### src/rtl/hazard_pkg.sv
// Shared types and constants for the RV32I hazard controller and its in-flight tracker.
package hazard_pkg;

  localparam int REG_ADDR_W = 5;
  localparam int NUM_REGS   = 1 << REG_ADDR_W;

  typedef struct packed {
    logic                  valid;
    logic [REG_ADDR_W-1:0] rd;
  } inflight_t;

  typedef enum logic [0:0] {
    CTRL_RUN   = 1'b0,
    CTRL_FLUSH = 1'b1
  } ctrl_state_e;

  // One-hot register decode; x0 is still decoded, callers never mark it valid.
  function automatic logic [NUM_REGS-1:0] reg_onehot(input logic [REG_ADDR_W-1:0] addr);
    logic [NUM_REGS-1:0] onehot;
    onehot       = '0;
    onehot[addr] = 1'b1;
    return onehot;
  endfunction

endpackage

### src/rtl/hazard_controller_inflight_tracker.sv
// Destination-register pipeline from decode issue to writeback, with source-match
// detection against all stages except writeback and a pending-write bitmap.
module inflight_tracker
  import hazard_pkg::*;
#(
  parameter int NUM_STAGES = 3
) (
  input  logic                  clk,
  input  logic                  reset_n,
  input  logic                  i_issue,
  input  logic [REG_ADDR_W-1:0] i_issue_rd,
  input  logic [REG_ADDR_W-1:0] i_rs1_addr,
  input  logic                  i_rs1_en,
  input  logic [REG_ADDR_W-1:0] i_rs2_addr,
  input  logic                  i_rs2_en,
  output logic                  o_match,
  output logic [NUM_REGS-1:0]   o_pending_mask
);

  inflight_t [NUM_STAGES-1:0] r_entry;
  logic      [NUM_STAGES-2:0] w_hit;
  logic                       w_rs1_live;
  logic                       w_rs2_live;

  always_ff @(posedge clk or negedge reset_n) begin
    if (!reset_n) begin
      r_entry <= '0;
    end else begin
      r_entry[0].valid <= i_issue;
      r_entry[0].rd    <= i_issue ? i_issue_rd : '0;
      for (int i = 1; i < NUM_STAGES; i++) begin
        r_entry[i] <= r_entry[i-1];
      end
    end
  end

  assign w_rs1_live = i_rs1_en && (i_rs1_addr != '0);
  assign w_rs2_live = i_rs2_en && (i_rs2_addr != '0);

  // The writeback stage is excluded: the register file is write-through.
  for (genvar gi = 0; gi < NUM_STAGES - 1; gi++) begin : g_hit
    assign w_hit[gi] = r_entry[gi].valid &&
                       ((w_rs1_live && (i_rs1_addr == r_entry[gi].rd)) ||
                        (w_rs2_live && (i_rs2_addr == r_entry[gi].rd)));
  end

  assign o_match = |w_hit;

  always_comb begin
    o_pending_mask = '0;
    for (int i = 0; i < NUM_STAGES; i++) begin
      if (r_entry[i].valid) begin
        o_pending_mask = o_pending_mask | reg_onehot(r_entry[i].rd);
      end
    end
  end

endmodule

### src/rtl/hazard_controller.sv
// Decode-side sequencing: stalls on RAW hazards (no forwarding), kills IF/ID after
// taken jumps, and counts stall cycles.
module hazard_controller
  import hazard_pkg::*;
#(
  parameter int NUM_WB_STAGES = 3,
  parameter int FLUSH_CYCLES  = 2
) (
  input  logic                  clk,
  input  logic                  reset_n,
  input  logic                  dec_valid,
  input  logic [REG_ADDR_W-1:0] dec_rs1_addr,
  input  logic [REG_ADDR_W-1:0] dec_rs2_addr,
  input  logic                  dec_rs1_rd_en,
  input  logic                  dec_rs2_rd_en,
  input  logic [REG_ADDR_W-1:0] dec_rd_addr,
  input  logic                  dec_rd_wr_en,
  input  logic                  ex_jump_taken,
  output logic                  stall_fetch,
  output logic                  inject_bubble,
  output logic                  flush_if_id,
  output logic [NUM_REGS-1:0]   pending_mask,
  output logic [15:0]           stall_count
);

  localparam int CNT_W = (FLUSH_CYCLES > 2) ? $clog2(FLUSH_CYCLES - 1) : 1;
  localparam logic [CNT_W-1:0] FLUSH_RELOAD =
    (FLUSH_CYCLES > 1) ? CNT_W'(FLUSH_CYCLES - 2) : '0;

  ctrl_state_e      r_state;
  logic [CNT_W-1:0] r_flush_cnt;
  logic [15:0]      r_stall_count;

  logic w_flushing;
  logic w_match;
  logic w_raw_hazard;
  logic w_issue;

  assign w_flushing   = ex_jump_taken || (r_state == CTRL_FLUSH);
  assign w_raw_hazard = dec_valid && !w_flushing && w_match;
  // rd_wr_en should already be low for x0; the address check guards against sloppy decode.
  assign w_issue      = dec_valid && dec_rd_wr_en && (dec_rd_addr != '0) &&
                        !w_raw_hazard && !w_flushing;

  inflight_tracker #(
    .NUM_STAGES (NUM_WB_STAGES)
  ) u_tracker (
    .clk            (clk),
    .reset_n        (reset_n),
    .i_issue        (w_issue),
    .i_issue_rd     (dec_rd_addr),
    .i_rs1_addr     (dec_rs1_addr),
    .i_rs1_en       (dec_rs1_rd_en),
    .i_rs2_addr     (dec_rs2_addr),
    .i_rs2_en       (dec_rs2_rd_en),
    .o_match        (w_match),
    .o_pending_mask (pending_mask)
  );

  always_ff @(posedge clk or negedge reset_n) begin
    if (!reset_n) begin
      r_state     <= CTRL_RUN;
      r_flush_cnt <= '0;
    end else begin
      case (r_state)
        CTRL_RUN: begin
          if (ex_jump_taken && (FLUSH_CYCLES > 1)) begin
            r_state     <= CTRL_FLUSH;
            r_flush_cnt <= FLUSH_RELOAD;
          end
        end
        CTRL_FLUSH: begin
          // A second jump landing mid-flush restarts the kill window.
          if (ex_jump_taken) begin
            r_flush_cnt <= FLUSH_RELOAD;
          end else if (r_flush_cnt == '0) begin
            r_state <= CTRL_RUN;
          end else begin
            r_flush_cnt <= r_flush_cnt - 1'b1;
          end
        end
        default: begin
          r_state     <= CTRL_RUN;
          r_flush_cnt <= '0;
        end
      endcase
    end
  end

  always_ff @(posedge clk or negedge reset_n) begin
    if (!reset_n) begin
      r_stall_count <= '0;
    end else if (w_raw_hazard && (r_stall_count != 16'hFFFF)) begin
      r_stall_count <= r_stall_count + 16'd1;
    end
  end

  assign stall_fetch   = w_raw_hazard;
  assign inject_bubble = w_raw_hazard || w_flushing;
  assign flush_if_id   = w_flushing;
  assign stall_count   = r_stall_count;

endmodule

### config.mk
export PLATFORM = asap7
export DESIGN_NAME = hazard_controller
export DESIGN_NICKNAME = d
export VERILOG_FILES = /design/src/rtl/hazard_pkg.sv /design/src/rtl/hazard_controller_inflight_tracker.sv /design/src/rtl/hazard_controller.sv
export SDC_FILE = /design/constraint.sdc
export NUM_CORES = 1
export LEC_CHECK = 0
export ABC_AREA = 1
export BUFFER_PORTS_ARGS = -buffer_cell BUFx4_ASAP7_75t_R
export CAP_MARGIN = 10
export CORE_UTILIZATION = 55
export CORNER = TC
export DETAILED_ROUTE_END_ITERATION = 6
export PLACE_DENSITY_LB_ADDON = 0.08
export SETUP_SLACK_MARGIN = 5.0
export SYNTH_ARGS = -nofsm -noshare
export SYNTH_HDL_FRONTEND = slang
export SYNTH_SLANG_ARGS = --single-unit
### constraint.sdc
# times in ps, capacitances in fF
create_clock -name clk -period 570 [get_ports clk]
set_input_delay 57 -clock clk [delete_from_list [all_inputs] [get_ports clk]]
set_output_delay 57 -clock clk [all_outputs]
set_load 1 [all_outputs]
### asap7_excerpts/config.mk
# Some lines of asap7/config.mk
# The design's config.mk overrides what is set with ?=.
export DONT_USE_CELLS          = *x1p*_ASAP7* *xp*_ASAP7*
export DONT_USE_CELLS          += SDF* ICG*
export IO_PLACER_H             ?= M4
export IO_PLACER_V             ?= M5
export MIN_ROUTING_LAYER       ?= M2
export MIN_CLK_ROUTING_LAYER   ?= M4
export MAX_ROUTING_LAYER       ?= M7
### asap7_excerpts/tech.lef
# Some lines of asap7/lef/asap7_tech_1x_201209.lef
LAYER M1
  TYPE ROUTING ;
  DIRECTION VERTICAL ;
  PITCH 0.036 ;
  WIDTH 0.018 ;
END M1
LAYER M2
  TYPE ROUTING ;
  DIRECTION HORIZONTAL ;
  WIDTH 0.018 ;
  PITCH 0.045 0.036 ;
END M2
LAYER M3
  TYPE ROUTING ;
  DIRECTION VERTICAL ;
  PITCH 0.036 ;
  WIDTH 0.018 ;
END M3
LAYER M4
  TYPE ROUTING ;
  DIRECTION HORIZONTAL ;
  PITCH 0.048 ;
  WIDTH 0.024 ;
END M4
LAYER M5
  TYPE ROUTING ;
  DIRECTION VERTICAL ;
  PITCH 0.048 ;
  WIDTH 0.024 ;
END M5
LAYER M6
  TYPE ROUTING ;
  DIRECTION HORIZONTAL ;
  PITCH 0.064 ;
  WIDTH 0.032 ;
END M6
LAYER M7
  TYPE ROUTING ;
  DIRECTION VERTICAL ;
  PITCH 0.064 ;
  WIDTH 0.032 ;
  TYPE ROUTING ;
  DIRECTION VERTICAL ;
END M7
# Some lines of asap7/lef/asap7sc7p5t_28_R_1x_220121a.lef
SITE asap7sc7p5t
  CLASS CORE ;
  SIZE 0.054 BY 0.270 ;
END asap7sc7p5t
### asap7_excerpts/setRC.tcl
# Some lines of asap7/setRC.tcl
# Resistance in kohm and capacitance in fF, per um of wire. Final timing uses extracted values instead.
set_layer_rc -layer M2 -resistance 4.62311E-02 -capacitance 1.84542E-01
set_layer_rc -layer M3 -resistance 3.63251E-02 -capacitance 1.53955E-01
set_layer_rc -layer M4 -resistance 2.03083E-02 -capacitance 1.89434E-01
set_layer_rc -layer M5 -resistance 1.93005E-02 -capacitance 1.71593E-01
set_layer_rc -layer M6 -resistance 1.18619E-02 -capacitance 1.76146E-01
set_layer_rc -layer M7 -resistance 1.25311E-02 -capacitance 1.47030E-01
set_wire_rc -signal -resistance 3.23151E-02 -capacitance 1.73323E-01
set_wire_rc -clock -resistance 5.13971E-02 -capacitance 1.44549E-01
### asap7_excerpts/cells.lib
/* An excerpt, not the whole library; the values are those that the flow read. It holds, for a
   selection of cell families, the type with the most instances after synthesis (run 1). It also
   covers part of the worst setup path after synthesis (run 1). Some of that path's arcs have their
   delay table, with only the index points near the path's slews and loads. Where several tables fit
   an arc's edges, the slowest sets its delay; tables that set no delay on this path are left out.
   Further tables are examples, with their first few index points only. Units and nominal
   conditions, the same in each file, are given once. Everything else is left out. */
/* asap7/lib/NLDM/asap7sc7p5t_AO_RVT_TT_nldm_211120.lib.gz */
library (asap7sc7p5t_AO_RVT_TT_nldm_211120) {
  delay_model : table_lookup;
  capacitive_load_unit (1,ff);
  leakage_power_unit : "1pW";
  time_unit : "1ps";
  voltage_unit : "1V";
  input_threshold_pct_fall : 50;
  input_threshold_pct_rise : 50;
  nom_temperature : 25;
  nom_voltage : 0.7;
  output_threshold_pct_fall : 50;
  output_threshold_pct_rise : 50;
  slew_lower_threshold_pct_fall : 10;
  slew_lower_threshold_pct_rise : 10;
  slew_upper_threshold_pct_fall : 90;
  slew_upper_threshold_pct_rise : 90;
  operating_conditions (PVT_0P7V_25C) {
    process : 1;
    temperature : 25;
    voltage : 0.7;
  }
  lu_table_template (delay_template_7x7_x1) {
    variable_1 : input_net_transition;
    variable_2 : total_output_net_capacitance;
  }
  cell (AOI21x1_ASAP7_75t_R) {
    area : 0.11664;
    pin (Y) {
      direction : output;
      function : "(!A1 * !B) + (!A2 * !B)";
      timing () {
        related_pin : "A1";
        timing_sense : negative_unate;
        timing_type : combinational;
        cell_fall (delay_template_7x7_x1) {
          index_1 ("5, 10, 20");
          index_2 ("0.72, 1.44");
          values ( \
            "8.00895, 10.1289", \
            "9.59464, 11.6793", \
            "12.3065, 14.8763" \
          );
        }
      }
    }
    pin (A1) {
      direction : input;
      capacitance : 1.11252;
    }
    pin (A2) {
      direction : input;
      capacitance : 0.963289;
    }
    pin (B) {
      direction : input;
      capacitance : 1.13437;
    }
  }
}
/* asap7/lib/NLDM/asap7sc7p5t_INVBUF_RVT_TT_nldm_220122.lib.gz */
library (asap7sc7p5t_INVBUF_RVT_TT_nldm_211120) {
  lu_table_template (delay_template_7x7_x1) {
    variable_1 : input_net_transition;
    variable_2 : total_output_net_capacitance;
  }
  cell (BUFx6f_ASAP7_75t_R) {
    area : 0.1458;
    pin (Y) {
      direction : output;
      function : "A";
      timing () {
        related_pin : "A";
        timing_sense : positive_unate;
        timing_type : combinational;
        cell_rise (delay_template_7x7_x1) {
          index_1 ("20, 40, 80");
          index_2 ("5.76, 11.52, 23.04");
          values ( \
            "22.1322, 26.3731, 34.3126", \
            "27.1907, 31.4782, 39.4574", \
            "34.1041, 38.4662, 46.4557" \
          );
        }
      }
    }
    pin (A) {
      direction : input;
      capacitance : 1.20287;
    }
  }
  cell (INVx1_ASAP7_75t_R) {
    area : 0.04374;
    leakage_power () {
      value : 51.1588;
    }
    pin (Y) {
      direction : output;
      function : "!A";
      timing () {
        related_pin : "A";
        timing_sense : negative_unate;
        timing_type : combinational;
        cell_rise (delay_template_7x7_x1) {
          index_1 ("5, 10, 20");
          index_2 ("0.72, 1.44");
          values ( \
            "6.90715, 9.84125", \
            "8.69936, 11.6159", \
            "11.5932, 15.2686" \
          );
        }
      }
    }
    pin (A) {
      direction : input;
      capacitance : 0.619928;
    }
  }
}
/* asap7/lib/NLDM/asap7sc7p5t_SEQ_RVT_TT_nldm_220123.lib */
library (asap7sc7p5t_SEQ_RVT_TT_nldm_220123) {
  power_lut_template (passive_power_template_7x1) {
    variable_1 : input_transition_time;
  }
  cell (DFFASRHQNx1_ASAP7_75t_R) {
    area : 0.37908;
    leakage_power () {
      value : 288.555;
    }
    pin (QN) {
      direction : output;
      function : "IQN";
    }
    pin (CLK) {
      direction : input;
      capacitance : 0.462899;
      internal_power () {
        when : "(!D * !RESETN * !SETN * !QN)";
        rise_power (passive_power_template_7x1) {
          index_1 ("5, 10, 20");
          values ( \
            "0.267014, 0.264108, 0.259228" \
          );
        }
      }
    }
    pin (D) {
      direction : input;
      capacitance : 0.561679;
    }
    pin (RESETN) {
      direction : input;
      capacitance : 0.73979;
    }
    pin (SETN) {
      direction : input;
      capacitance : 1.07945;
    }
    ff (IQN,IQNN) {
      clear : "!SETN";
      clocked_on : "CLK";
      next_state : "!D";
      preset : "!RESETN";
    }
  }
}
/* asap7/lib/NLDM/asap7sc7p5t_SIMPLE_RVT_TT_nldm_211120.lib.gz */
library (asap7sc7p5t_SIMPLE_RVT_TT_nldm_211120) {
  lu_table_template (delay_template_7x7_x1) {
    variable_1 : input_net_transition;
    variable_2 : total_output_net_capacitance;
  }
  cell (AND3x1_ASAP7_75t_R) {
    area : 0.08748;
    leakage_power () {
      value : 100.76;
    }
    pin (Y) {
      direction : output;
      function : "(A * B * C)";
    }
    pin (A) {
      direction : input;
      capacitance : 0.589755;
    }
    pin (B) {
      direction : input;
      capacitance : 0.553015;
    }
    pin (C) {
      direction : input;
      capacitance : 0.55229;
    }
  }
  cell (NAND2x1_ASAP7_75t_R) {
    area : 0.08748;
    pin (Y) {
      direction : output;
      function : "(!A) + (!B)";
      timing () {
        related_pin : "B";
        timing_sense : negative_unate;
        timing_type : combinational;
        cell_fall (delay_template_7x7_x1) {
          index_1 ("20, 40, 80");
          index_2 ("0.72, 1.44");
          values ( \
            "10.2158, 13.1088", \
            "12.9037, 16.8992", \
            "15.9811, 21.3879" \
          );
        }
      }
    }
    pin (A) {
      direction : input;
      capacitance : 0.990183;
    }
    pin (B) {
      direction : input;
      capacitance : 0.990331;
    }
  }
  cell (XNOR2x2_ASAP7_75t_R) {
    area : 0.16038;
    pin (Y) {
      direction : output;
      function : "(A * B) + (!A * !B)";
      timing () {
        related_pin : "B";
        timing_sense : negative_unate;
        timing_type : combinational;
        when : "!A";
        cell_rise (delay_template_7x7_x1) {
          index_1 ("40, 80, 160");
          index_2 ("1.44, 2.88, 5.76");
          values ( \
            "37.669, 40.9712, 46.978", \
            "44.5061, 47.8157, 53.7842", \
            "53.7529, 57.0743, 63.1054" \
          );
        }
      }
    }
    pin (A) {
      direction : input;
      capacitance : 0.972655;
    }
    pin (B) {
      direction : input;
      capacitance : 0.940348;
    }
  }
  cell (XOR2x2_ASAP7_75t_R) {
    area : 0.16038;
    leakage_power () {
      value : 239.295;
    }
    pin (Y) {
      direction : output;
      function : "(A * !B) + (!A * B)";
    }
    pin (A) {
      direction : input;
      capacitance : 0.920837;
    }
    pin (B) {
      direction : input;
      capacitance : 0.972031;
    }
  }
}
After elaboration in Yosys (flattened, before gate mapping). Index checks and enable logic that the tools add are counted.

Add/subtract/negate cells: 2. Multipliers: 0. Div/mod/pow operators: 0. Order comparisons: 6. Equal/unequal tests: 6. Shift-type cells: 0. Mux-type cells: 18. Bitwise logic cells: 3. Reductions and logical operators: 28.

Operators with widths (number): 32-bit two-way mux (3); 32-bit OR (2); 5-bit == test (4); 1-bit logical AND (18); 5-bit by 6-bit < comparator with 1-bit output, second input constant (3); 16-bit by 1-bit adder with 16-bit output, second input constant (1); 16-bit != test, second input constant (1); 1-bit demux with 5-bit select (3); 5-bit by 1-bit >= comparator with 1-bit output, second input constant (3); 5-bit nonzero test (3); 1-bit two-way mux (9); 5-bit two-way mux (1); 1-bit logical OR (4); 1-bit one-hot mux with 2 select lines (2); 1-bit zero test (2); 2-bit != test, second input constant (1); 2-bit OR reduction (1); 1-bit inverter (1); 1-bit subtractor, second input constant (1).

Flip-flop bits (word level): 36. Latch bits: 0. Bits in writable memories: 0. Memory bits (read-only): 0. Input bits: 22. Output and inout bits: 51. Logic and storage cells: 72. Memories kept: 0.

Logic depth before layout (Yosys ltp). Gate-level depths: netlist (run 1).

Word-level depth: 11. Mapped depth: 11. Gate-level depth less buffers: 9.

Cells and area by module. A second synthesis (run 1) with hierarchy kept.

Cells, all modules: 326. Area total of the unflattened synthesis: 43.711 µm².

By module, submodules not included: inflight_tracker (instances 1, cells an instance 196, area an instance 26.565 µm², sequential area each 6.823 µm²); hazard_controller (instances 1, cells an instance 130, area an instance 17.146 µm², sequential area each 6.444 µm²).

Worst setup path before layout (run 1). OpenSTA, ideal clock, no wires.

Path type: reg2out. Start point: register u_tracker.r_entry[0] (netlist name). End point: output port inject_bubble. Data arrival time: 257.4 ps. Data required time: 513.0 ps. Setup slack: 255.6 ps. Cell stages (with the launch flop): 10. Path buffers: 1. Path through: DFFASRHQNx1 > XNOR2x2 > NOR2x1 > INVx1 > NOR2x1 > NAND2x1 > AOI21x1 > OAI21x1 > BUFx6f > NAND2x1.

Cells in the longest elaborated chain, start to end: 7. Elaborated cells between the ends (all ways): 9. Classes of those cells: 2 x eq/ne; 7 x reduce/logical.

Ends and longest elaborated chain: start, declared (line hazard_controller_inflight_tracker.sv:20) `inflight_t [NUM_STAGES-1:0] r_entry;`; start signal, assigned by index (line hazard_controller_inflight_tracker.sv:32) `r_entry[i] <= r_entry[i-1];`; 5-bit == test, on equally long branches (line hazard_controller_inflight_tracker.sv:43, hazard_controller_inflight_tracker.sv:44); 1-bit logical AND, on equally long branches (line hazard_controller_inflight_tracker.sv:43, hazard_controller_inflight_tracker.sv:44); 1-bit logical OR * (line hazard_controller_inflight_tracker.sv:43) `((w_rs1_live && (i_rs1_addr == r_entry[gi].rd)) ||`; 1-bit logical AND * (line hazard_controller_inflight_tracker.sv:42) `assign w_hit[gi] = r_entry[gi].valid &&`; 2-bit OR reduction * (line hazard_controller_inflight_tracker.sv:47) `assign o_match = |w_hit;`; 1-bit logical AND * (line hazard_controller.sv:40) `assign w_raw_hazard = dec_valid && !w_flushing && w_match;`; 1-bit logical OR * (line hazard_controller.sv:99) `assign inject_bubble = w_raw_hazard || w_flushing;`; end, declared (line hazard_controller.sv:20) `output logic inject_bubble,`.

Mark *: on every way between the ends. The rest lies on a longest branch, timed or not.

Final worst setup path (run 1).
Start point: register u_tracker.r_entry[3] (netlist name). End point: output port inject_bubble.

The elaborated chain is that of the path after synthesis.

Use of the excerpt's cells after synthesis (run 1).
Cells by type: INVx1 (number 43, total area 1.881 µm²); AND3x1 (number 38, total area 3.324 µm²); DFFASRHQNx1 (number 35, total area 13.268 µm²); XOR2x2 (number 29, total area 4.651 µm²); NAND2x1 (number 21, total area 1.837 µm²); BUFx6f (number 5, total area 0.729 µm²); AOI21x1 (number 5, total area 0.583 µm²); XNOR2x2 (number 4, total area 0.642 µm²); other types (22) (number 174, total area 22.614 µm²); total (number 354, total area 49.528 µm²).

Worst setup path after synthesis (run 1), arc by arc. OpenSTA, ideal clock, no wires.

Path type: reg2out. Clock arrival at the launching flip-flop: 0.0 ps.

Arc by arc: DFFASRHQNx1 (arc CLK -> QN, edges rise -> fall, input slew 0.0 ps, fanout 5, load capacitance 3.37 fF, arc delay 67.8 ps); XNOR2x2 (arc B -> Y, edges fall -> rise, input slew 41.3 ps, fanout 1, load capacitance 0.96 fF, arc delay 36.8 ps); NOR2x1 (arc A -> Y, edges rise -> fall, input slew 11.4 ps, fanout 2, load capacitance 1.57 fF, arc delay 13.9 ps); INVx1 (arc A -> Y, edges fall -> rise, input slew 16.5 ps, fanout 1, load capacitance 0.96 fF, arc delay 11.7 ps); NOR2x1 (arc A -> Y, edges rise -> fall, input slew 13.4 ps, fanout 1, load capacitance 0.99 fF, arc delay 12.5 ps); NAND2x1 (arc B -> Y, edges fall -> rise, input slew 14.2 ps, fanout 1, load capacitance 1.10 fF, arc delay 13.2 ps); AOI21x1 (arc A1 -> Y, edges rise -> fall, input slew 16.6 ps, fanout 1, load capacitance 1.10 fF, arc delay 12.7 ps); OAI21x1 (arc A1 -> Y, edges fall -> rise, input slew 15.5 ps, fanout 8, load capacitance 7.87 fF, arc delay 41.6 ps); BUFx6f (arc A -> Y, edges rise -> rise, input slew 74.2 ps, fanout 10, load capacitance 9.56 fF, arc delay 36.0 ps); NAND2x1 (arc B -> Y, edges rise -> fall, input slew 20.1 ps, fanout 1, load capacitance 1.00 fF, arc delay 11.4 ps).

Data arrival time: 257.4 ps. Data required time: 513.0 ps. Setup slack: 255.6 ps.

==> flow_summary_export.csv, run 1 <==
group,metric,value,unit
pwr,power_density,1750,nW/µm²
sta,worst_slack,125,ps
floorplan,placeableCoreArea,86.8,µm²
clock_network,clk_latency,54,ps
floorplan,ioPinCount,73,
placement,gp_congestion,0.589,
sta,finalCritPeriodShare,0.780,
floorplan,die_height,11.5,µm
global_routing,grtUsageTotal,0.0931,
placement,pre_cts_ws,192,ps
logic_synthesis,synth_seq_cells,35,
layout,diodes,0,
sta,rsz0062_at_grt,"no",
logic_synthesis,netlist.area_leader.share,0.268,
global_routing,grt_pass1_vias,3437,
floorplan,start_util,0.571,
layout,fillers,504,
placement,place_area,58.7,µm²
routing,via_per_inst,6.77,
hold_path,hp-class,"in2reg",
worst_setup_path,critPathLaunch,"u_tracker.r_entry[3]$_DFF_PN0_",
clock_network,post_cts_resized,0,
routing,drc,0,
status,status,"complete, no violations",
global_routing,gr-total-overflow,0,
placement,io_buffers,72,
worst_setup_path,critPathMaxFanout,10,
routing,drt_iter0_markers,51,
worst_setup_path,cp-end-kind,"primary output",
clock_network,cts_root_buf,"BUFx2",
worst_setup_path,crit_type,"reg2out",
logic_synthesis,synthesis.area,49.5,µm²
clock_network,clk_pin_slew,37,ps
worst_setup_path,start_kind,"register",
logic_synthesis,yosysWarnings,1,
clock_network,holdBufCountCts,0,
pwr,p_leak,51.1,nW
logic_synthesis,netlist_top_cells_area,"DFFASRHQNx1 27%, XOR2x2 9.4%, AO22x1 7.7%",
clock_network,cts_tree,"done",
routing,wire_per_inst,1.88,µm
placement,place_hpwl,789,µm
sta,min_period,445,ps
sta,drv_slew,0,
routing,routed_wl,989,µm
global_routing,grt_pass1_wl,1630,µm
floorplan,die_area,132,µm²
routing,ant_nets,0,
sta,fin_skew,5.89,ps
clock_network,cts_buffers,5,
sta,worstMarginPinSlew,123,ps
floorplan,die_x,11.5,µm
floorplan,rows,34,
pwr,vdd_ir_drop_max,0.711,mV
sta,final_hold_viol_count,0,
clock_network,postCtsSetupBuffers,0,
sta,slew_headroom,0.615,
logic_synthesis,synth.yosys.seq_area_share,0.268,
routing,via_count,3566,
layout,final_nets,480,
worst_setup_path,r2r_start,"stall_count[0]$_DFFE_PN0P_",
worst_setup_path,crit_required,513,ps
logic_synthesis,syn_avg_cell_area,0.140,µm²
layout,fin_util,0.683,
sta,finalSetupViolCount,0,
sta,tns,0,ps
clock_network,max-clock-path-buffers,2,
worst_setup_path,crit_arrival,388,ps
layout,seq_area,13.3,µm²
global_routing,grt_max_degree,36,
layout,design_area,59.3,µm²
logic_synthesis,synthCells,354,
layout,multiInputGateArea,32.1,µm²
clock_network,cts_num_sinks,35,
flow_run,timing.max_cap.violations,0,
logic_synthesis,synth_top_cell_by_area,"DFFASRHQNx1",
logic_synthesis,yosysUniqueCellTypes,30,
sta,max_freq,2.25,GHz
layout,drive_gt1_frac,0.351,
clock_network,h-tree-depth,2,
hold_path,min-delay-start,"ex_jump_taken",
routing,drtPass1Iterations,4,
layout,syn2layout_area_growth,19.7,%
routing by layer:
metal  track usage  wire (µm)
M7               0          0
M6               0          0
M5          0.0286         41
M4          0.0186         82
M3           0.197        508
M2           0.208        356
cell type report:
type	count	share of cell area
multi-input combinational	258	0.541
sequential	35	0.224
timing repair buffer	74	0.127
inverter	49	0.0391
tap	68	0.0334
tie	35	0.0258
clock buffer	5	0.00615
clock inverter	3	0.00394
state kept, by name (all words and copies together), names as in the netlist:
name	count
u_tracker.r_entry	18
stall_count	16
r_state	1
synth_stat cells:
library cell,n
OR4x1,1
AND2x2,11
BUFx6f,5
NOR3x1,4
NAND2x1,21
NAND2x2,13
NAND3x2,12
AND3x4,1
INVx2,5
OAI21x1,21
AO21x1,29
INVx8,1
AOI21x1,5
AO221x1,3
XOR2x2,29
INVx1,43
NOR2x1,19
AND3x1,38
AO22x1,29
DFFASRHQNx1,35
XNOR2x2,4
BUFx8,1
TIEHIx1,1
BUFx4f,3
OR5x1,1
NAND3x1,12
XNOR2x1,2
NOR2x2,3
BUFx12f,1
BUFx16f,1
worst paths after layout:
kind | to | slack, ps | depth (start not counted)
worst max-delay path | inject_bubble | 125 | 9
worst min-delay path | r_state$_DFF_PN0_ | 7 | 1
worst max register to register | stall_count[4]$_DFFE_PN0P_ | 202 | 9
worst min register to register | u_tracker.r_entry[17]$_DFF_PN0_ | 69 | 1
max in group asynchronous | u_tracker.r_entry[15]$_DFF_PN0_ | 527 | 1
min in group asynchronous | stall_count[4]$_DFFE_PN0P_ | 7 | 1
report_power, final:
group,internal (mW),switching [mW]
combinational,0.0104,0.0132
sequential,0.0412,0.00124
clock,0.0113,0.0265
stage by stage:
step / cells / hold slack (ps) / power (mW)
final: 527 / 6.58 / 0.104
after global routing: 527 / 2.38 / 0.107
after CTS: 527 / 5.02 / 0.104
after detailed placement: 519 / 69.9 / 0.0676
after global placement: 519 / 69.5 / 0.0674
after floorplan: 388 / 35.8 / 0.0590
cell families (layout without fill, tap and decap cells):
logic type | after synthesis | count (layout) | share of synthesized area
buffers and inverters | 60 | 131 | 0.0839
xor gates and xnor gates | 35 | 35 | 0.114
AOI/OAI and AO/OA | 87 | 87 | 0.198
DFF | 35 | 35 | 0.268
other | 1 | 35 | 0.000883
and+or+nand+nor | 136 | 136 | 0.335
critical path, cell delays in order, from the launching register on:
cell	delay, ps
DFFASRHQNx1	92
XOR2x2	44
NAND3x2	20
INVx2	9
NAND2x1	14
AOI21x1	14
OAI21x1	48
BUFx3	48
NAND2x1	12
BUFx4	27
cells in the final DEF (no fill, tap or decap):
cell	count
BUFx4	72
INVx1	43
AND3x1	38
DFFASRHQNx1	35
TIEHIx1	35
XOR2x2	29
AO22x1	29
AO21x1	29
NAND2x1	21
OAI21x1	21
NOR2x1	19
NAND2x2	13
NAND3x2	12
NAND3x1	12
AND2x2	11
INVx2	5
AOI21x1	5
BUFx2	5
XNOR2x2	4
NOR3x1	4
AO221x1	3
NOR2x2	3
XNOR2x1	2
INVx3	2
BUFx3	2
OR5x1	1
OR4x1	1
AND3x4	1
INVx8	1
INVx4	1
Power figures use the tool's default switching activity.
==> run 2: changes to the inputs <==
Settings changed: ABC_AREA 1 to 0.
Clock period 570 ps to 419 ps, I/O delays scaled along.
==> run 2 against run 1 <==
Effect of this change: via count decreased by 13%; sequential share of layout area increased by 5.2 points; final cell count decreased by 15%; critical path depth decreased by 3; critical path type unchanged; critical endpoint unchanged; largest power group unchanged.
==> flow_summary_export.csv, run 2 <==
group,metric,value,unit
logic_synthesis,synthesis.area,37.5,µm²
logic_synthesis,synth.most_common_cell,"INVx1",
layout,fin_util,0.723,
worst_setup_path,reg2reg_depth,6,
clock_network,clk_pin_slew,37,ps
global_routing,grt_pass1_wl,1330,µm
placement,gp_congestion,0.603,
logic_synthesis,synth_top_cell_by_area,"DFFASRHQNx1",
sta,finalCritPeriodShare,0.944,
logic_synthesis,async_reset_ff_frac,1.00,
worst_setup_path,crit_required,377,ps
sta,fin_skew,5.80,ps
pwr,total_power,0.163,mW
layout,instances_no_fill,447,
worst_setup_path,critPathLaunch,"u_tracker.r_entry[10]$_DFF_PN0_",
routing,drt_iter0_markers,48,
pwr,power_density,3400,nW/µm²
logic_synthesis,synth.yosys.seq_area_share,0.354,
routing,ant_nets,0,
logic_synthesis,netlist_top_cells_area,"DFFASRHQNx1 35%, AND3x1 10%, AO21x1 6.5%",
logic_synthesis,synthCells,278,
worst_setup_path,critPathSlowestCell,"DFFASRHQNx1",
worst_setup_path,rrSetupSlack,77,ps
layout,syn2layout_area_growth,28.0,%
logic_synthesis,synth_seq_cells,35,
routing,via_count,3093,
worst_setup_path,crit_end,"inject_bubble",
routing,via_per_inst,6.92,
worst_setup_path,cp_num_buf_inv,1,
layout,final_nets,408,
sta,min_period,395,ps
clock_network,h-tree-depth,2,
sta,drv_slew,0,
clock_network,max-clock-path-buffers,2,
logic_synthesis,synth_commonest_cells,"46 x INVx1, 43 x AND3x1, 35 x DFFASRHQNx1",
hold_path,hp-class,"in2reg",
worst_setup_path,critical_path.top_delay_family,"compound AO/OA/AOI/OAI gates",
placement,dp.cells,436,
floorplan,rows,30,
placement,place_hpwl,631,µm
floorplan,placeableCoreArea,66.5,µm²
flow_run,timing.max_cap.violations,0,
logic_synthesis,ys.flop_type,"DFFASRHQNx1",
sta,tns,0,ps
layout,drive_gt1_frac,0.302,
global_routing,gr-total-overflow,0,
layout,largest_reg_flops,18,
global_routing,grt_pass1_vias,2822,
status,status,"complete, no violations",
worst_setup_path,start_kind,"register",
floorplan,ioPinCount,73,
layout,diodes,0,
logic_synthesis,syn_avg_cell_area,0.135,µm²
worst_setup_path,crit_arrival,354,ps
worst_setup_path,cp-end-kind,"primary output",
layout,top_register,"u_tracker.r_entry",
placement,io_buffers,72,
routing,drtPass1Iterations,4,
worst_setup_path,path_depth,6,
sta,slew_headroom,0.688,
sta,final_hold_viol_count,0,
worst_setup_path,path_cells,"XOR2x2 -> AND5x1 -> AO22x1 -> AO22x2 -> AO21x1 -> BUFx4",
global_routing,grt_max_degree,36,
pwr,vdd_ir_drop_max,1.30,mV
worst_setup_path,r2r_end,"stall_count[2]$_DFFE_PN0P_",
layout,layout_commonest_cell,"BUFx4",
clock_network,cts_num_sinks,35,
logic_synthesis,yosysUniqueCellTypes,29,
logic_synthesis,yosysWarnings,1,
worst_setup_path,r2r_start,"u_tracker.r_entry[10]$_DFF_PN0_",
layout,layout_common_cells,"72 x BUFx4, 46 x INVx1, 43 x AND3x1",
hold_path,min_path_cells,2,
routing,drc,0,
worst_setup_path,crit_type,"reg2out",
floorplan,start_util,0.564,
routing,routed_wl,816,µm
sta,finalSetupViolCount,0,
clock_network,cts_tree,"done",
sta,max_freq,2.53,GHz
routing,wire_per_inst,1.83,µm
pwr,p_leak,44.2,nW
worst_setup_path,cpPeakStageDelay,92,ps
logic_synthesis,netlist.area_leader.share,0.354,
floorplan,die_x,10.3,µm
clock_network,clk_latency,54,ps
sta,worstMarginPinSlew,100,ps
floorplan,die_height,10.3,µm
clock_network,cts_buffers,5,
sta,hold-worst-slack,6.72,ps
floorplan,die_area,105,µm²
worst_setup_path,critPathMaxFanout,18,
clock_network,cts_root_buf,"BUFx2",
sta,rsz0062_at_grt,"no",
global_routing,grtUsageTotal,0.0955,
## run 2: cell types whose count changed after synthesis, sizes merged, moves of 5 or more
| cell | previous run | this run |
|---|---|---|
| NAND2 | 34 | 2 |
| NAND3 | 24 | 0 |
| OAI21 | 21 | 1 |
| NOR2 | 22 | 10 |
| AO22 | 29 | 18 |
| AO32 | 0 | 11 |
| XOR2 | 29 | 20 |
| XNOR2 | 6 | 14 |
| AND4 | 0 | 7 |
| AND2 | 11 | 5 |
| AND5 | 0 | 6 |
| AOI21 | 5 | 0 |
## run 2: cell families (layout without fill, tap and decap cells)
kind of cell | Yosys count | in the layout | share of synthesized area
simple gates | 84 | 84 | 0.207
other cells | 1 | 35 | 0.00117
flops | 35 | 35 | 0.354
compound gates | 68 | 68 | 0.202
buf+inv | 56 | 131 | 0.0855
xor+xnor | 34 | 34 | 0.151
## run 2: final cells by class
class,instances,area (µm²)
Multi-Input combinational cell,186,21.0
Fill cell,380,18.4
Sequential cell,35,13.3
Timing Repair Buffer,77,7.76
Inverter,46,2.01
Tap cell,60,1.75
Tie cell,35,1.53
Clock buffer,6,0.539
Clock inverter,2,0.190
## run 2: repair_timing
action,CTS,global route
setup buffers,0,1
endpoints found under the setup margin,0,2
gates resized for setup,0,0
hold endpoints to repair,31,0
hold buffers,2,0
## run 2: worst min-delay path by stage
stage	slack, ps	end	startpoint
2_1_floorplan	21	r_state$_DFF_PN0_	reset_n
4_1_cts	6	r_state$_DFF_PN0_	ex_jump_taken
3_3_place_gp	55	r_state$_DFF_PN0_	ex_jump_taken
6_report	7	r_state$_DFF_PN0_	ex_jump_taken
3_5_place_dp	55	r_state$_DFF_PN0_	ex_jump_taken
5_1_grt	3	r_state$_DFF_PN0_	ex_jump_taken
## run 2: stage by stage
step / area (µm²) / worst slack, ps
after detailed placement: 47.1 / 64.0
after global placement: 47.1 / 65.5
after global routing: 48.1 / 12.0
after floorplan: 39.0 / 105
final: 48.1 / 23.5
after CTS: 48.0 / 9.37
## run 2: power by group
part	internal (mW)	switching, mW	leakage (nW)
sequential	0.0700	0.00238	5.94
combinational	0.0160	0.0156	37.5
clock	0.0228	0.0364	0.810
total	0.109	0.0543	44.2
## run 2: per-layer routing
layer	global-route usage	vias to the layer above	routed length, µm
M7	0	-	0
M6	0	0	0
M5	0.0292	0	31
M4	0.0318	44	101
M3	0.195	258	417
M2	0.210	1634	266
M1	-	1157	-
==> run 3: changes to the inputs <==
Settings changed: MAX_ROUTING_LAYER set to M5.
==> run 3 against run 2 <==
Effect of this change: sequential power hardly changed; combinational power hardly changed; largest power group unchanged; total power is 0.39% higher; clock power is 1% higher; die area stayed put.
==> flow_summary_export.csv, run 3 (synthesized netlist as in run 2, its figures left out) <==
group,metric,value,unit
status,status,"complete, no violations",
sta,final_hold_viol_count,0,
sta,finalSetupViolCount,0,
sta,max_freq,2.52,GHz
worst_setup_path,start_kind,"register",
placement,io_buffers,72,
hold_path,min_path_cells,2,
worst_setup_path,rrSetupSlack,76,ps
clock_network,h-tree-depth,2,
layout,largest_reg_flops,18,
worst_setup_path,r2r_start,"u_tracker.r_entry[10]$_DFF_PN0_",
sta,fin_skew,5.83,ps
layout,layout_commonest_cell,"BUFx4",
floorplan,start_util,0.564,
hold_path,min-delay-start,"ex_jump_taken",
placement,place_hpwl,643,µm
clock_network,cts_root_buf,"BUFx2",
layout,drive_gt1_frac,0.302,
pwr,vdd_ir_drop_max,1.36,mV
global_routing,grt_max_degree,36,
global_routing,gr-total-overflow,0,
routing,ant_nets,0,
global_routing,grtUsageTotal,0.125,
routing,routed_wl,823,µm
hold_path,hp-class,"in2reg",
floorplan,die_area,105,µm²
floorplan,die_x,10.3,µm
layout,syn2layout_area_growth,28.0,%
pwr,p_leak,44.2,nW
layout,instances_no_fill,447,
placement,dp.cells,436,
sta,finalCritPeriodShare,0.947,
floorplan,rows,30,
sta,rsz0062_at_grt,"no",
layout,top_register,"u_tracker.r_entry",
routing,drc,0,
layout,final_nets,408,
worst_setup_path,crit_arrival,355,ps
flow_run,timing.max_cap.violations,0,
clock_network,max-clock-path-buffers,2,
worst_setup_path,r2r_end,"stall_count[2]$_DFFE_PN0P_",
pwr,power_density,3410,nW/µm²
worst_setup_path,cp-end-kind,"primary output",
routing,wire_per_inst,1.84,µm
clock_network,cts_tree,"done",
sta,slew_headroom,0.693,
sta,min_period,397,ps
sta,worstMarginPinSlew,98.2,ps
routing,drt_iter0_markers,47,
floorplan,ioPinCount,73,
global_routing,grt_pass1_wl,1330,µm
worst_setup_path,reg2reg_depth,6,
clock_network,cts_num_sinks,35,
worst_setup_path,crit_required,377,ps
floorplan,placeableCoreArea,66.5,µm²
clock_network,clk_latency,56,ps
sta,tns,0,ps
layout,seq_area,13.3,µm²
placement,gp_congestion,0.645,
layout,layout_common_cells,"72 x BUFx4, 46 x INVx1, 43 x AND3x1",
layout,diodes,0,
clock_network,post_cts_resized,0,
routing,via_per_inst,6.81,
hold_path,hold_end,"r_state$_DFF_PN0_",
routing,via_count,3042,
worst_setup_path,crit_type,"reg2out",
layout,fillers,366,
layout,multiInputGateArea,21.0,µm²
clock_network,cts_buffers,5,
clock_network,clk_pin_slew,37,ps
floorplan,die_height,10.3,µm
routing,drtPass1Iterations,4,
worst_setup_path,critPathMaxFanout,18,
global_routing,grt_pass1_vias,2835,
sta,drv_slew,0,
run 3: cell counts in the layout (fill, tap and decap cells not counted):
No cell type changed its count.
run 3: metrics by stage:
stage | total power [mW] | util | hold WS (ps) | instance area, µm² | worst slack [ps]
2_1_floorplan | 0.0937 | - | 20.7 | 39.0 | 105
3_3_place_gp | 0.106 | 0.708 | 55.2 | 47.1 | 65.3
3_5_place_dp | 0.106 | 0.708 | 55.2 | 47.1 | 64.3
4_1_cts | 0.164 | 0.721 | 5.24 | 48.0 | 7.97
5_1_grt | 0.168 | 0.723 | 2.83 | 48.1 | 11.3
6_report | 0.164 | 0.723 | 6.07 | 48.1 | 22.4
run 3: worst max-delay path, stage by stage (launching register included):
cell	delay [ps]
DFFASRHQNx1	92
XOR2x2	46
AND5x1	39
AO22x1	23
AO22x2	46
AO21x1	28
BUFx4	24
run 3: repair_timing:
| action | in CTS | in global routing |
|---|---|---|
| setup endpoints to repair | 0 | 2 |
| setup buffers | 0 | 1 |
| endpoints found under the hold margin | 27 | 0 |
| hold buffers | 2 | 0 |
run 3: power breakdown:
group          switching (mW)  internal, mW  total, mW
combinational          0.0157        0.0160     0.0317
sequential            0.00237        0.0700     0.0723
clock                  0.0370        0.0228     0.0598
run 3: worst max-delay path by stage:
stage / to / cells past startpoint / slack, ps / start
floorplan: stall_count[0]$_DFFE_PN0P_ / 8 / 105 / u_tracker.r_entry[1]$_DFF_PN0_
global placement: stall_count[2]$_DFFE_PN0P_ / 6 / 65 / u_tracker.r_entry[2]$_DFF_PN0_
CTS: inject_bubble / 6 / 8 / u_tracker.r_entry[2]$_DFF_PN0_
global route: inject_bubble / 6 / 11 / u_tracker.r_entry[9]$_DFF_PN0_
detailed placement: stall_count[2]$_DFFE_PN0P_ / 6 / 64 / u_tracker.r_entry[2]$_DFF_PN0_
finish: inject_bubble / 6 / 22 / u_tracker.r_entry[10]$_DFF_PN0_
run 3: final cells by class:
class / count / share of cell area
clock buffer: 6 / 0.0112
clock inverter: 2 / 0.00394
inverter: 46 / 0.0419
multi-input combinational: 186 / 0.437
sequential: 35 / 0.276
tap: 60 / 0.0364
tie: 35 / 0.0319
timing repair buffer: 77 / 0.161
run 3: per-layer routing:
layer | part of all wire | vias up | wire length, µm | GRT usage
M1 | - | 1152 | - | -
M2 | 0.35 | 1600 | 288 | 0.214
M3 | 0.50 | 243 | 415 | 0.200
M4 | 0.10 | 47 | 86 | 0.0240
M5 | 0.039 | 0 | 32 | 0.0280
M6 | 0 | 0 | 0 | -
M7 | 0 | - | 0 | -
